==> config.mk <==
export PLATFORM = asap7
export DESIGN_NAME = uart_block_tx_arbiter
export DESIGN_NICKNAME = d
export VERILOG_FILES = /design/src/rtl/uart_block_tx_arbiter.sv
export SDC_FILE = /design/constraint.sdc
export NUM_CORES = 1
export LEC_CHECK = 0
export ABC_AREA = 1
export CAP_MARGIN = 15
export CORE_MARGIN = 3
export CORE_UTILIZATION = 40
export CORNER = WC
export CTS_CLUSTER_DIAMETER = 50
export DETAILED_ROUTE_END_ITERATION = 10
export DONT_BUFFER_PORTS = 1
export HOLD_SLACK_MARGIN = 3.0
export PLACE_DENSITY = 0.66
export SLEW_MARGIN = 5
export SYNTH_ARGS = -nofsm -noshare
export SYNTH_HDL_FRONTEND = slang
export SYNTH_SLANG_ARGS = --single-unit
==> constraint.sdc <==
# times in ps, capacitances in fF
create_clock -name sys_clk -period 1350 [get_ports sys_clk]
set_input_delay 270 -clock sys_clk [delete_from_list [all_inputs] [get_ports sys_clk]]
set_output_delay 270 -clock sys_clk [all_outputs]
set_load 2 [all_outputs]
==> src/rtl/uart_block_tx_arbiter.sv <==
// Round-robin arbiter sharing one 128-bit block UART transmit channel
// between NREQ producers, with a watchdog on the transceiver's tx_done.
module uart_block_tx_arbiter #(
    parameter int NREQ           = 4,
    parameter int TIMEOUT_CYCLES = 2000000
) (
    input  logic                sys_clk,
    input  logic                sys_rst,
    input  logic [NREQ-1:0]     req_valid,
    input  logic [NREQ*128-1:0] req_data,
    output logic [NREQ-1:0]     req_ready,
    output logic [NREQ-1:0]     req_done,
    output logic [127:0]        tx_data,
    output logic                tx_wr,
    input  logic                tx_done,
    output logic                busy,
    output logic [2:0]          grant_id,
    output logic                timeout_err
);

    typedef enum logic [1:0] {
        S_IDLE,
        S_ISSUE,
        S_WAIT
    } state_t;

    state_t state_q, state_d;

    logic [2:0]      last_grant_q, last_grant_d;
    logic [31:0]     wdog_q, wdog_d;
    logic [127:0]    tx_data_q, tx_data_d;
    logic            tx_wr_q, tx_wr_d;
    logic [NREQ-1:0] req_ready_q, req_ready_d;
    logic [NREQ-1:0] req_done_q, req_done_d;
    logic            busy_q, busy_d;
    logic [2:0]      grant_id_q, grant_id_d;
    logic            timeout_err_q, timeout_err_d;

    // Requests and blocks padded to 8 slots so a 3-bit index always fits.
    logic [7:0]   valid_pad;
    logic [127:0] blk [8];

    assign valid_pad = 8'(req_valid);

    for (genvar i = 0; i < 8; i++) begin : g_blk
        if (i < NREQ) begin : g_on
            assign blk[i] = req_data[i*128 +: 128];
        end else begin : g_off
            assign blk[i] = '0;
        end
    end

    logic       pick_found;
    logic [2:0] pick_idx;
    logic [3:0] cand;
    logic [7:0] ready_sel;
    logic [7:0] done_sel;
    logic       wdog_expired;

    // Rotating priority search starting just after the last served requester.
    always_comb begin
        pick_found = 1'b0;
        pick_idx   = '0;
        cand       = '0;
        for (int k = 1; k <= NREQ; k++) begin
            cand = {1'b0, last_grant_q} + 4'(k);
            if (cand >= 4'(NREQ)) begin
                cand = cand - 4'(NREQ);
            end
            if (!pick_found && valid_pad[cand[2:0]]) begin
                pick_found = 1'b1;
                pick_idx   = cand[2:0];
            end
        end
    end

    assign ready_sel = 8'(1) << pick_idx;
    assign done_sel  = 8'(1) << grant_id_q;

    // Disabled watchdog (TIMEOUT_CYCLES == 0) can never expire.
    assign wdog_expired = (TIMEOUT_CYCLES != 0) &&
                          (wdog_q == 32'(TIMEOUT_CYCLES - 1));

    // Next-state and registered-output logic; pulses default low.
    always_comb begin
        state_d       = state_q;
        last_grant_d  = last_grant_q;
        wdog_d        = wdog_q;
        tx_data_d     = tx_data_q;
        tx_wr_d       = 1'b0;
        req_ready_d   = '0;
        req_done_d    = '0;
        busy_d        = busy_q;
        grant_id_d    = grant_id_q;
        timeout_err_d = 1'b0;
        unique case (state_q)
            S_IDLE: begin
                if (pick_found) begin
                    tx_data_d   = blk[pick_idx];
                    grant_id_d  = pick_idx;
                    req_ready_d = ready_sel[NREQ-1:0];
                    tx_wr_d     = 1'b1;
                    busy_d      = 1'b1;
                    state_d     = S_ISSUE;
                end
            end
            S_ISSUE: begin
                wdog_d  = '0;
                state_d = S_WAIT;
            end
            S_WAIT: begin
                if (tx_done) begin
                    req_done_d   = done_sel[NREQ-1:0];
                    last_grant_d = grant_id_q;
                    busy_d       = 1'b0;
                    state_d      = S_IDLE;
                end else if (wdog_expired) begin
                    timeout_err_d = 1'b1;
                    last_grant_d  = grant_id_q;
                    busy_d        = 1'b0;
                    state_d       = S_IDLE;
                end else if (wdog_q != '1) begin
                    wdog_d = wdog_q + 32'd1;
                end
            end
            default: begin
                state_d = S_IDLE;
            end
        endcase
    end

    // State and output registers with asynchronous reset.
    always_ff @(posedge sys_clk or posedge sys_rst) begin
        if (sys_rst) begin
            state_q       <= S_IDLE;
            last_grant_q  <= 3'(NREQ - 1);
            wdog_q        <= '0;
            tx_data_q     <= '0;
            tx_wr_q       <= 1'b0;
            req_ready_q   <= '0;
            req_done_q    <= '0;
            busy_q        <= 1'b0;
            grant_id_q    <= '0;
            timeout_err_q <= 1'b0;
        end else begin
            state_q       <= state_d;
            last_grant_q  <= last_grant_d;
            wdog_q        <= wdog_d;
            tx_data_q     <= tx_data_d;
            tx_wr_q       <= tx_wr_d;
            req_ready_q   <= req_ready_d;
            req_done_q    <= req_done_d;
            busy_q        <= busy_d;
            grant_id_q    <= grant_id_d;
            timeout_err_q <= timeout_err_d;
        end
    end

    assign tx_data     = tx_data_q;
    assign tx_wr       = tx_wr_q;
    assign req_ready   = req_ready_q;
    assign req_done    = req_done_q;
    assign busy        = busy_q;
    assign grant_id    = grant_id_q;
    assign timeout_err = timeout_err_q;

endmodule

Yosys cells after proc, flatten, opt, wreduce, memory -nomap -nowiden
Cells that the tools add are included.
{"block": "word_totals", "out_inout_bits": 142, "regBits": 179, "elab_cells": 101, "in_bits": 519}
{"block": "op_classes", "muxes": 46, "add_sub_neg": 9, "bitwise": 1, "n_reduce_logical": 15, "n_lt_le_gt_ge": 9, "n_shift": 2, "n_eq_ne": 9}
{"op": "$bmux W128 S3", "n": 1}
{"op": "$mux W128", "n": 2}
{"op": "$mux W32", "n": 3}
{"op": "$pmux W32 S2", "n": 1}
{"op": "$add A32 B1 Y32 const B", "n": 1}
{"op": "$eq A32 B21 Y1 const B", "n": 1}
{"op": "$ne A32 B32 Y1 const B", "n": 1}
{"op": "$mux W3", "n": 10}
{"op": "$ge A4 B3 Y1 const B", "n": 4}
{"op": "$lt A3 B4 Y1 const B", "n": 4}
{"op": "$mux W1", "n": 16}
{"op": "$mux W4", "n": 4}
{"op": "$bmux W1 S3", "n": 4}
{"op": "$sub A3 B3 Y3 const B", "n": 4}
{"op": "$add A3 B2 Y4 const B", "n": 2}
{"op": "$ne A2 B2 Y1 const B", "n": 4}
{"op": "$shl A1 B3 Y4 const A", "n": 2}
{"op": "$mux W2", "n": 3}
{"op": "$pmux W2 S3", "n": 1}
{"op": "$reduce_and A2 Y1", "n": 3}
{"op": "$reduce_bool A2 Y1", "n": 3}
{"op": "$add A3 B1 Y4 const B", "n": 1}
{"op": "$add A3 B3 Y4 const B", "n": 1}
{"op": "$ge A4 B4 Y1 const B", "n": 1}
{"op": "10 further kinds", "n": 14}

Logic depth before layout (Yosys ltp)
Gate-level depths: netlist of run 1.
{"block": "depth", "depth_word": 19, "depth_mapped": 16, "mapped_depth_nobuf": 13}

Least setup slack after synthesis of run 1
Ideal clock, no wire load.
{"block": "synth_path", "path_type": "input-to-reg", "startpoint": "in req_valid[2]", "endpoint": "reg tx_data_q[0], in the netlist tx_data[0]", "path_buffers": 3, "slack_ps": 649.6, "t_arrival_ps": 663.6, "setup_ps": 36.9, "path_stages": 13, "required_ps": 1313.1, "cell_sequence": "NOR2x1 NOR2x1 NAND2x1 AND3x1 OAI21x1 BUFx6f INVx5 BUFx2 BUFx3 OAI21x1 AOI21x1 NOR2x1 AOI21x1"}
{"block": "synth_via", "elab_chain_len": 16, "elab_cells_between_ends": 27, "classes_between": "mux: 19; bitwise: 1; reduce/logical: 7"}
{"element": "from (decl)", "line_no": "9", "source": "input logic [NREQ-1:0] req_valid,"}
{"element": "$bmux W1 S3", "line_no": "70", "source": "if (!pick_found && valid_pad[cand[2:0]]) begin"}
{"element": "$mux W1 (not written as such)", "line_no": "70"}
{"element": "$mux W1", "line_no": "70"}
{"element": "$logic_not A1 Y1", "line_no": "70"}
{"element": "$logic_and A1 B1 Y1", "line_no": "70"}
{"element": "$mux W1", "line_no": "70"}
{"element": "$logic_not A1 Y1", "line_no": "70"}
{"element": "$logic_and A1 B1 Y1", "line_no": "70"}
{"element": "$mux W1", "line_no": "70"}
{"element": "$logic_not A1 Y1", "line_no": "70"}
{"element": "$logic_and A1 B1 Y1", "line_no": "70"}
{"element": "$mux W3", "line_no": "70"}
{"element": "$not A3 Y4 (not written as such)", "line_no": "99", "source": "tx_data_d = blk[pick_idx];"}
{"element": "$bmux W128 S3", "line_no": "99"}
{"element": "$mux W128 (not written as such) (2 in a row)", "line_no": "99"}
{"element": "to (signal assigned)", "line_no": "149", "source": "tx_data_q <= tx_data_d;"}
{"element": "to (decl)", "line_no": "31", "source": "logic [127:0] tx_data_q, tx_data_d;"}
Several ways; a longest one is shown, not always the timed one. The select of a mux whose other input is x is not followed.
A chain may end at the register's enable or synchronous reset.

Final worst setup path of run 1
{"block": "layout_path", "startpoint": "reg last_grant_q[0]", "endpoint": "reg tx_data_q[59], in the netlist tx_data[59]"}
{"block": "layout_via", "elab_chain_len": 19, "elab_cells_between_ends": 43, "classes_between": "add/sub: 8; order compare: 4; mux: 23; bitwise: 1; reduce/logical: 7"}
{"element": "from (decl)", "line_no": "29", "source": "logic [2:0] last_grant_q, last_grant_d;"}
{"element": "from (signal assigned)", "line_no": "136", "source": "last_grant_q <= 3'(NREQ - 1);"}
{"element": "from (signal assigned)", "line_no": "147", "source": "last_grant_q <= last_grant_d;"}
{"element": "$add A3 B1 Y4", "line_no": "66", "source": "cand = {1'b0, last_grant_q} + 4'(k);"}
{"element": "$ge A4 B3 Y1 / $sub A3 B3 Y3 (equally long branches)", "line_no": "67, 68"}
{"element": "$mux W3", "line_no": "67", "source": "if (cand >= 4'(NREQ)) begin"}
{"element": "$bmux W1 S3", "line_no": "70"}
{"element": "$mux W1 (not written as such)", "line_no": "70"}
{"element": "$mux W1", "line_no": "70"}
{"element": "$logic_not A1 Y1", "line_no": "70"}
{"element": "$logic_and A1 B1 Y1", "line_no": "70"}
{"element": "[2 not listed]"}
{"element": "$logic_and A1 B1 Y1", "line_no": "70"}
{"element": "$mux W1", "line_no": "70"}
{"element": "$logic_not A1 Y1", "line_no": "70"}
{"element": "$logic_and A1 B1 Y1", "line_no": "70"}
{"element": "$mux W3", "line_no": "70"}
{"element": "$not A3 Y4 (not written as such)", "line_no": "99"}
{"element": "$bmux W128 S3", "line_no": "99"}
{"element": "$mux W128 (not written as such) (2 in a row)", "line_no": "99"}
Several ways; a longest one is shown, not always the timed one. The select of a mux whose other input is x is not followed.

==> results of run 1 <==
cells in the mapped netlist (15+ instances only):
master | instances | area [µm²]
NAND3x1 | 198 | 31.76
INVx1 | 309 | 13.52
OR3x1 | 15 | 1.312
DFFASRHQNx1 | 177 | 67.10
NAND2x1 | 77 | 6.736
OA21x2 | 58 | 5.919
BUFx3 | 60 | 5.249
OAI21x1 | 242 | 28.23
XOR2x2 | 15 | 2.406
AOI21x1 | 342 | 39.89
BUFx2 | 80 | 5.832
AND3x1 | 38 | 3.324
NOR2x1 | 364 | 31.84
sequential cells by signal, indices dropped and copies added, names as in the netlist:
name,cells
busy,1
grant_id,2
last_grant_q,2
req_done,4
req_ready,4
state_q,2
timeout_err,1
tx_data,128
tx_wr,1
wdog_q,32
layout make-up:
type                       instances  share of cell area [%]
tie                              178                   2.950
sequential                       177                   25.42
multi-input combinational       1395                   59.19
clock inverter                    15                   1.304
clock buffer                      17                   2.011
timing repair buffer              44                   1.746
inverter                         311                   5.342
tap                              184                   2.033
worst reg2reg max path, stage delays in order (launching register included):
cell	delay (ps)
DFFASRHQNx1	167
INVx4	50
NAND2x1	39
AOI21x1	30
NOR2x2	34
OAI21x1	36
OAI21x1	25
BUFx5	90
BUFx6f	109
BUFx5	166
NAND3x1	81
AOI21x1	28
NOR2x1	29
AOI21x1	20
path summary, 6_finish.rpt:
check / endpoint / depth (start not counted)
hold reg to reg: busy / 1
setup / recovery: tx_data[59] / 13
min in group asynchronous: tx_data[8] / 1
hold / removal: busy / 1
max in group asynchronous: tx_data[121] / 2
setup reg to reg: tx_data[59] / 13
per-stage QoR:
| stage | hold slack (ps) | std cells |
|---|---|---|
| after global placement | 84.12 | 2289 |
| final | 84.70 | 2321 |
| after global routing | 87.95 | 2321 |
| after detailed placement | 85.36 | 2289 |
| after CTS | 85.38 | 2321 |
| after floorplan | 80.37 | 2226 |
metal layers:
metal,global-route usage (%),routed length [µm]
M7,0,0
M6,0,0
M5,9.601,1365
M4,6.799,1371
M3,17.03,3438
M2,18.90,2550
logic make-up after synthesis:
group | synth area share, %
buf+inv | 11.29
xor+xnor | 1.025
simple gates | 31.37
other cells | 0.03473
compound gates | 29.64
flops | 26.64
==> results_dict.tcl, run 1 <==
set metrics [dict create \
    status "complete, but fails checks" \
    violations "max-slew violations" \
    worstMarginPinSlew_ps 321.2 \
    fin_nets 2643 \
    grt_max_degree 69 \
    crit_top_cell "AOI21x1" \
    cts_max_level 4 \
    place_ws_ps 392.0 \
    ys_seq_area_share_pct 26.64 \
    worstPathCellList "INVx4 -> NAND2x1 -> AOI21x1 -> NOR2x2 -> OAI21x1 -> OAI21x1 -> BUFx5 -> BUFx6f -> BUFx5 -> NAND3x1 -> AOI21x1 -> NOR2x1 -> AOI21x1" \
    worst_slack_ps 419.3 \
    area_delta_synth_final_pct 4.793 \
    timing.rr.start "last_grant_q[0]" \
    num_io_pins 661 \
    die_w_um 31.09 \
    slew_violations 12 \
    nFillCells 3071 \
    grt_pass1_vias 16670 \
    syn_inst 2050 \
    drtIter0Drc 375 \
    mostFrequentLayoutCells "364 x NOR2x1, 342 x AOI21x1, 307 x INVx1" \
    cp-start-kind "register" \
    worstPathArrival_ps 1021 \
    drv_cap 0 \
    max_slew_margin_pct -0.3676 \
    cts_tree "done" \
    cpPeakStageDelay_ps 167 \
    fmax_mhz 1074 \
    syn-cell-area_um2 251.9 \
    design_area_um2 263.9 \
    grt_util_all_layers_pct 10.39 \
    postPlaceCellArea_um2 255.2 \
    syn_area_per_cell_um2 0.1229 \
    die-area_um2 966.8 \
    crit_start "last_grant_q[0]" \
    synthArstFlopShare_pct 100.0 \
    multi_input_area_um2 156.2 \
    path_delay_family "buffers and inverters" \
    utilization_pct 42.41 \
    ff_latch_area_um2 67.10 \
    finClkSkew_ps 9.885 \
    critPathRequiredTime_ps 1440 \
    end_kind "register" \
    vias_per_cell 8.046 \
    dp_hpwl_um 7159 \
    ff2ff_setup_slack_ps 419 \
    hp-class "register to register" \
    worst-path-buf-inv 4 \
    routed_wl_um 8726 \
    synthFlopType "DFFASRHQNx1" \
    synth_seq_cells 177 \
    grt_first_pass_wirelength_um 11870 \
    die_y_um 31.09 \
    cts.clk_slew.worst_paths_ps 23 \
    cts-resized-gates 0 \
    hold_viol 0 \
    antenna_cells 0 \
    setup_violations 0 \
    drtPass1Iterations 4 \
    fin_crit_sh_pct 68.94 \
    worstSetupPathType "register to register" \
    fin_crit_ps 930.7 \
    dr_total_vias 18680 \
    grt_setup_unrepaired "false" \
    hold_buffers 0 \
    root_buffer "BUFx8" \
    clock_latency_ps 119 \
    crit_slowest_cell "DFFASRHQNx1" \
    gp_congestion 0.5975 \
    path_max_fanout 49 \
    routedWlPerCell_um 3.760 \
    clock-sinks 177 \
    drive_gt1_share_pct 7.908 \
    drc 0 \
    tns_ps 0 \
    synth.distinct_cells 30 \
    hp-start "busy" \
    io_buffer_count 0 \
    clk_path_buf_depth 2 \
    cts_setup_buffers 0 \
    cts_inserted_buffers 17 \
    ys_warn_count 1 \
    rows 92 \
    ant_nets 0 \
    mostFrequentLayoutCell "NOR2x1" \
    core_area_um2 622.4 \
    initial_core_util_pct 40.47 \
    grt_overflow 0 \
]
Power of run 1 is not shown: default switching activity piles up to over one toggle a cycle in this logic, so the estimate is an artifact.
==> run 2, diff against run 1 <==
--- a/config.mk
+++ b/config.mk
@@ -5,7 +5,7 @@
 export SDC_FILE = /design/constraint.sdc
 export NUM_CORES = 1
 export LEC_CHECK = 0
-export ABC_AREA = 1
+export ABC_AREA = 0
 export CAP_MARGIN = 15
 export CORE_MARGIN = 3
 export CORE_UTILIZATION = 40
==> constraint.sdc (replaced) <==
# times in ps, capacitances in fF
create_clock -name sys_clk -period 810 [get_ports sys_clk]
set_input_delay 162 -clock sys_clk [delete_from_list [all_inputs] [get_ports sys_clk]]
set_output_delay 162 -clock sys_clk [all_outputs]
set_load 2 [all_outputs]
==> run 2 against run 1 <==
Against the previous run: the run now ends clean; non-clock buffer count decreased by 15; clock skew decreased by 1.7 ps; via count decreased by 27%; routed wire length down 23%; flip-flop and latch count is the same; critical path depth decreased by 5; maximum frequency rose by 37%; sequential share of layout area rose by 12 points; cell area is 32% lower; utilization grew 1.1 points; first-iteration DRC count up 6.7%; critical path type unchanged.
==> results_dict.tcl, run 2 <==
set metrics [dict create \
    status "finished clean" \
    grt_first_pass_wirelength_um 8928 \
    timing.rr.start "wdog_q[17]" \
    ys_seq_area_share_pct 39.63 \
    gp_congestion 0.5769 \
    ir_drop_mv 2.106 \
    dp_hpwl_um 5588 \
    core_area_um2 415.5 \
    yosys-top-cells-area "DFFASRHQNx1 40%, AO21x1 14%, AO222x2 13%, AND2x2 7.4%, NOR2x1 7.1%" \
    cts-resized-gates 0 \
    utilization_pct 43.49 \
    fin_nets 1914 \
    routed_wl_um 6729 \
    grt_util_all_layers_pct 10.74 \
    grtUsagem4_pct 9.551 \
    io_buffer_count 0 \
    num_io_pins 661 \
    largest_register_ff_count 128 \
    hp-start "tx_done" \
    tns_ps 0 \
    hold_end "req_done[0]" \
    slew_violations 0 \
    die_w_um 26.57 \
    die-area_um2 706.1 \
    worstMarginPinSlew_ps 257.0 \
    hp-class "input pin to register" \
    m3_usage_pct 17.27 \
    switching_power_mw 0.5275 \
    holdPathStages 1 \
    synthTopCellsByCount "272 x AO21x1, 177 x DFFASRHQNx1, 170 x INVx1" \
    area_delta_synth_final_pct 6.744 \
    cts.clk_slew.worst_paths_ps 25 \
    reg2reg_to "wdog_q[6]" \
    comb_power_share_pct 57.5 \
    clock-sinks 177 \
    worstSetupPathType "register to register" \
    clk_path_buf_depth 2 \
    clock_latency_ps 131 \
    finalPower_mw 1.236 \
    critPathRequiredTime_ps 927 \
    dr_total_vias 13710 \
    vias_per_cell 8.798 \
    synthFlopType "DFFASRHQNx1" \
    p_leak_nw 1659 \
    antenna_cells 0 \
    multi_input_area_um2 85.79 \
    grt_pass1_vias 12200 \
    drtPass1Iterations 4 \
    synthArstFlopShare_pct 100.0 \
    drv_cap 0 \
    end_kind "register" \
    rows 75 \
    design_area_um2 180.7 \
    groute.layer.m2.usage_pct 17.78 \
    p_per_area_mw_per_mm2 6842 \
    initial_core_util_pct 40.74 \
    switching_share_pct 42.66 \
    finalNonFillerCells 1558 \
    setup_violations 0 \
    synth_top_area_cell "DFFASRHQNx1" \
    worstPathArrival_ps 795 \
    fmax_mhz 1475 \
    cts_tree "done" \
    syn_inst 1288 \
    routed-wl-m4_um 1335 \
    routedWlPerCell_um 4.319 \
    r2r_cells 8 \
    root_buffer "BUFx4" \
    path_max_fanout 38 \
    drc 0 \
    grt_max_degree 100 \
    synth_seq_cells 177 \
    grt_setup_unrepaired "false" \
    m3_length_um 2552 \
    max_slew_margin_pct 19.70 \
    mostFrequentLayoutCells "272 x AO21x1, 177 x DFFASRHQNx1, 177 x TIEHIx1" \
    cts_max_level 4 \
    cp-start-kind "register" \
    cts_inserted_buffers 17 \
    postPlaceCellArea_um2 175.3 \
    cts_setup_buffers 0 \
    ys_warn_count 1 \
    synth.distinct_cells 32 \
    syn_area_per_cell_um2 0.1314 \
    m2Wirelength_um 1782 \
    syn-cell-area_um2 169.3 \
    dpl.cell_count 1526 \
    drive_gt1_share_pct 26.42 \
    grt_overflow 0 \
    mostFrequentLayoutCell "AO21x1" \
    busiest_layer "M2" \
    fin_crit_sh_pct 83.70 \
    p_seq_share_pct 28.4 \
    hold_buffers 0 \
    yosysMostFrequentCell "AO21x1" \
    p_clk_share_pct 14.1 \
    ff_latch_area_um2 67.10 \
    ant_nets 0 \
    hold_viol 0 \
    ff2ff_setup_slack_ps 132 \
    die_y_um 26.57 \
    finClkSkew_ps 8.229 \
    synth_top_area_share_pct 39.63 \
    nFillCells 2133 \
    fin_crit_ps 677.9 \
    drtIter0Drc 400 \
    intPower_mw 0.7073 \
]
run 2: cell count changes in the layout (fill, tap and decap cells not counted), sizes merged, moves of 22 or more:
| cell | previous run | this run |
|---|---|---|
| AOI21 | 342 | 7 |
| AO21 | 7 | 273 |
| OAI21 | 242 | 11 |
| NOR2 | 369 | 139 |
| NAND3 | 198 | 0 |
| INV | 317 | 175 |
| AND2 | 9 | 143 |
| AO222 | 0 | 128 |
| NAND2 | 78 | 6 |
| OA21 | 58 | 10 |
| AND3 | 38 | 16 |
run 2: area by class of cell:
| type | count | share of cell area (%) |
|---|---|---|
| clock buffer | 27 | 2.727 |
| clock inverter | 5 | 0.2501 |
| inverter | 170 | 4.155 |
| multi-input combinational | 822 | 47.47 |
| sequential | 177 | 37.13 |
| tap | 150 | 2.421 |
| tie | 178 | 4.309 |
| timing repair buffer | 29 | 1.533 |
run 2: worst max-delay path by stage:
| stage | startpoint | endpoint | slack (ps) | cells past startpoint |
|---|---|---|---|---|
| after detailed placement | wdog_q[17] | wdog_q[6] | 151 | 8 |
| after CTS | wdog_q[17] | wdog_q[6] | 145 | 8 |
| after global routing | wdog_q[17] | wdog_q[6] | 115 | 8 |
| final | wdog_q[17] | wdog_q[6] | 132 | 8 |
| after floorplan | sys_rst | last_grant_q[0] | 108 | 1 |
| after global placement | wdog_q[17] | wdog_q[6] | 162 | 8 |
run 2: per-layer routing:
layer  up-vias  part of all wire (%)
M7           -                     0
M6           4                  0.13
M5           4                    16
M4         508                    20
M3        1431                    38
M2        7165                    26
M1        4596                     -
run 2: cells by family (layout without fill, tap and decap cells):
| group | after synthesis | after routing | share of synthesized area (%) |
|---|---|---|---|
| compound gates | 451 | 451 | 30.98 |
| buf+inv | 287 | 231 | 9.646 |
| flops | 177 | 177 | 39.63 |
| other cells | 2 | 178 | 0.05168 |
| simple gates | 371 | 371 | 19.69 |
run 2: power groups by stage:
stage	logic, mW	registers [mW]	clock network [mW]
6_report	0.711	0.351	0.174
2_1_floorplan	0.635	0.347	0
4_1_cts	0.711	0.351	0.177
3_3_place_gp	0.704	0.353	0
3_5_place_dp	0.708	0.354	0
5_1_grt	0.743	0.356	0.184
run 2: per-stage QoR:
step	hold slack, ps	setup slack, ps
2_1_floorplan	85.33	107.9
3_3_place_gp	88.86	161.6
3_5_place_dp	91.63	151.4
4_1_cts	18.40	144.5
5_1_grt	15.04	114.7
6_report	29.24	132.1
run 2: critical path, cell delays in order, from the launching register on:
cell and delay, ps:
DFFASRHQNx1 114, OR4x1 81, OR3x1 77, OR4x1 70, OAI22x1 32, AO21x2 128, BUFx2 80, OAI21x1 18
OA211x2 55
No activity file was read; power rests on OpenSTA's default activity.
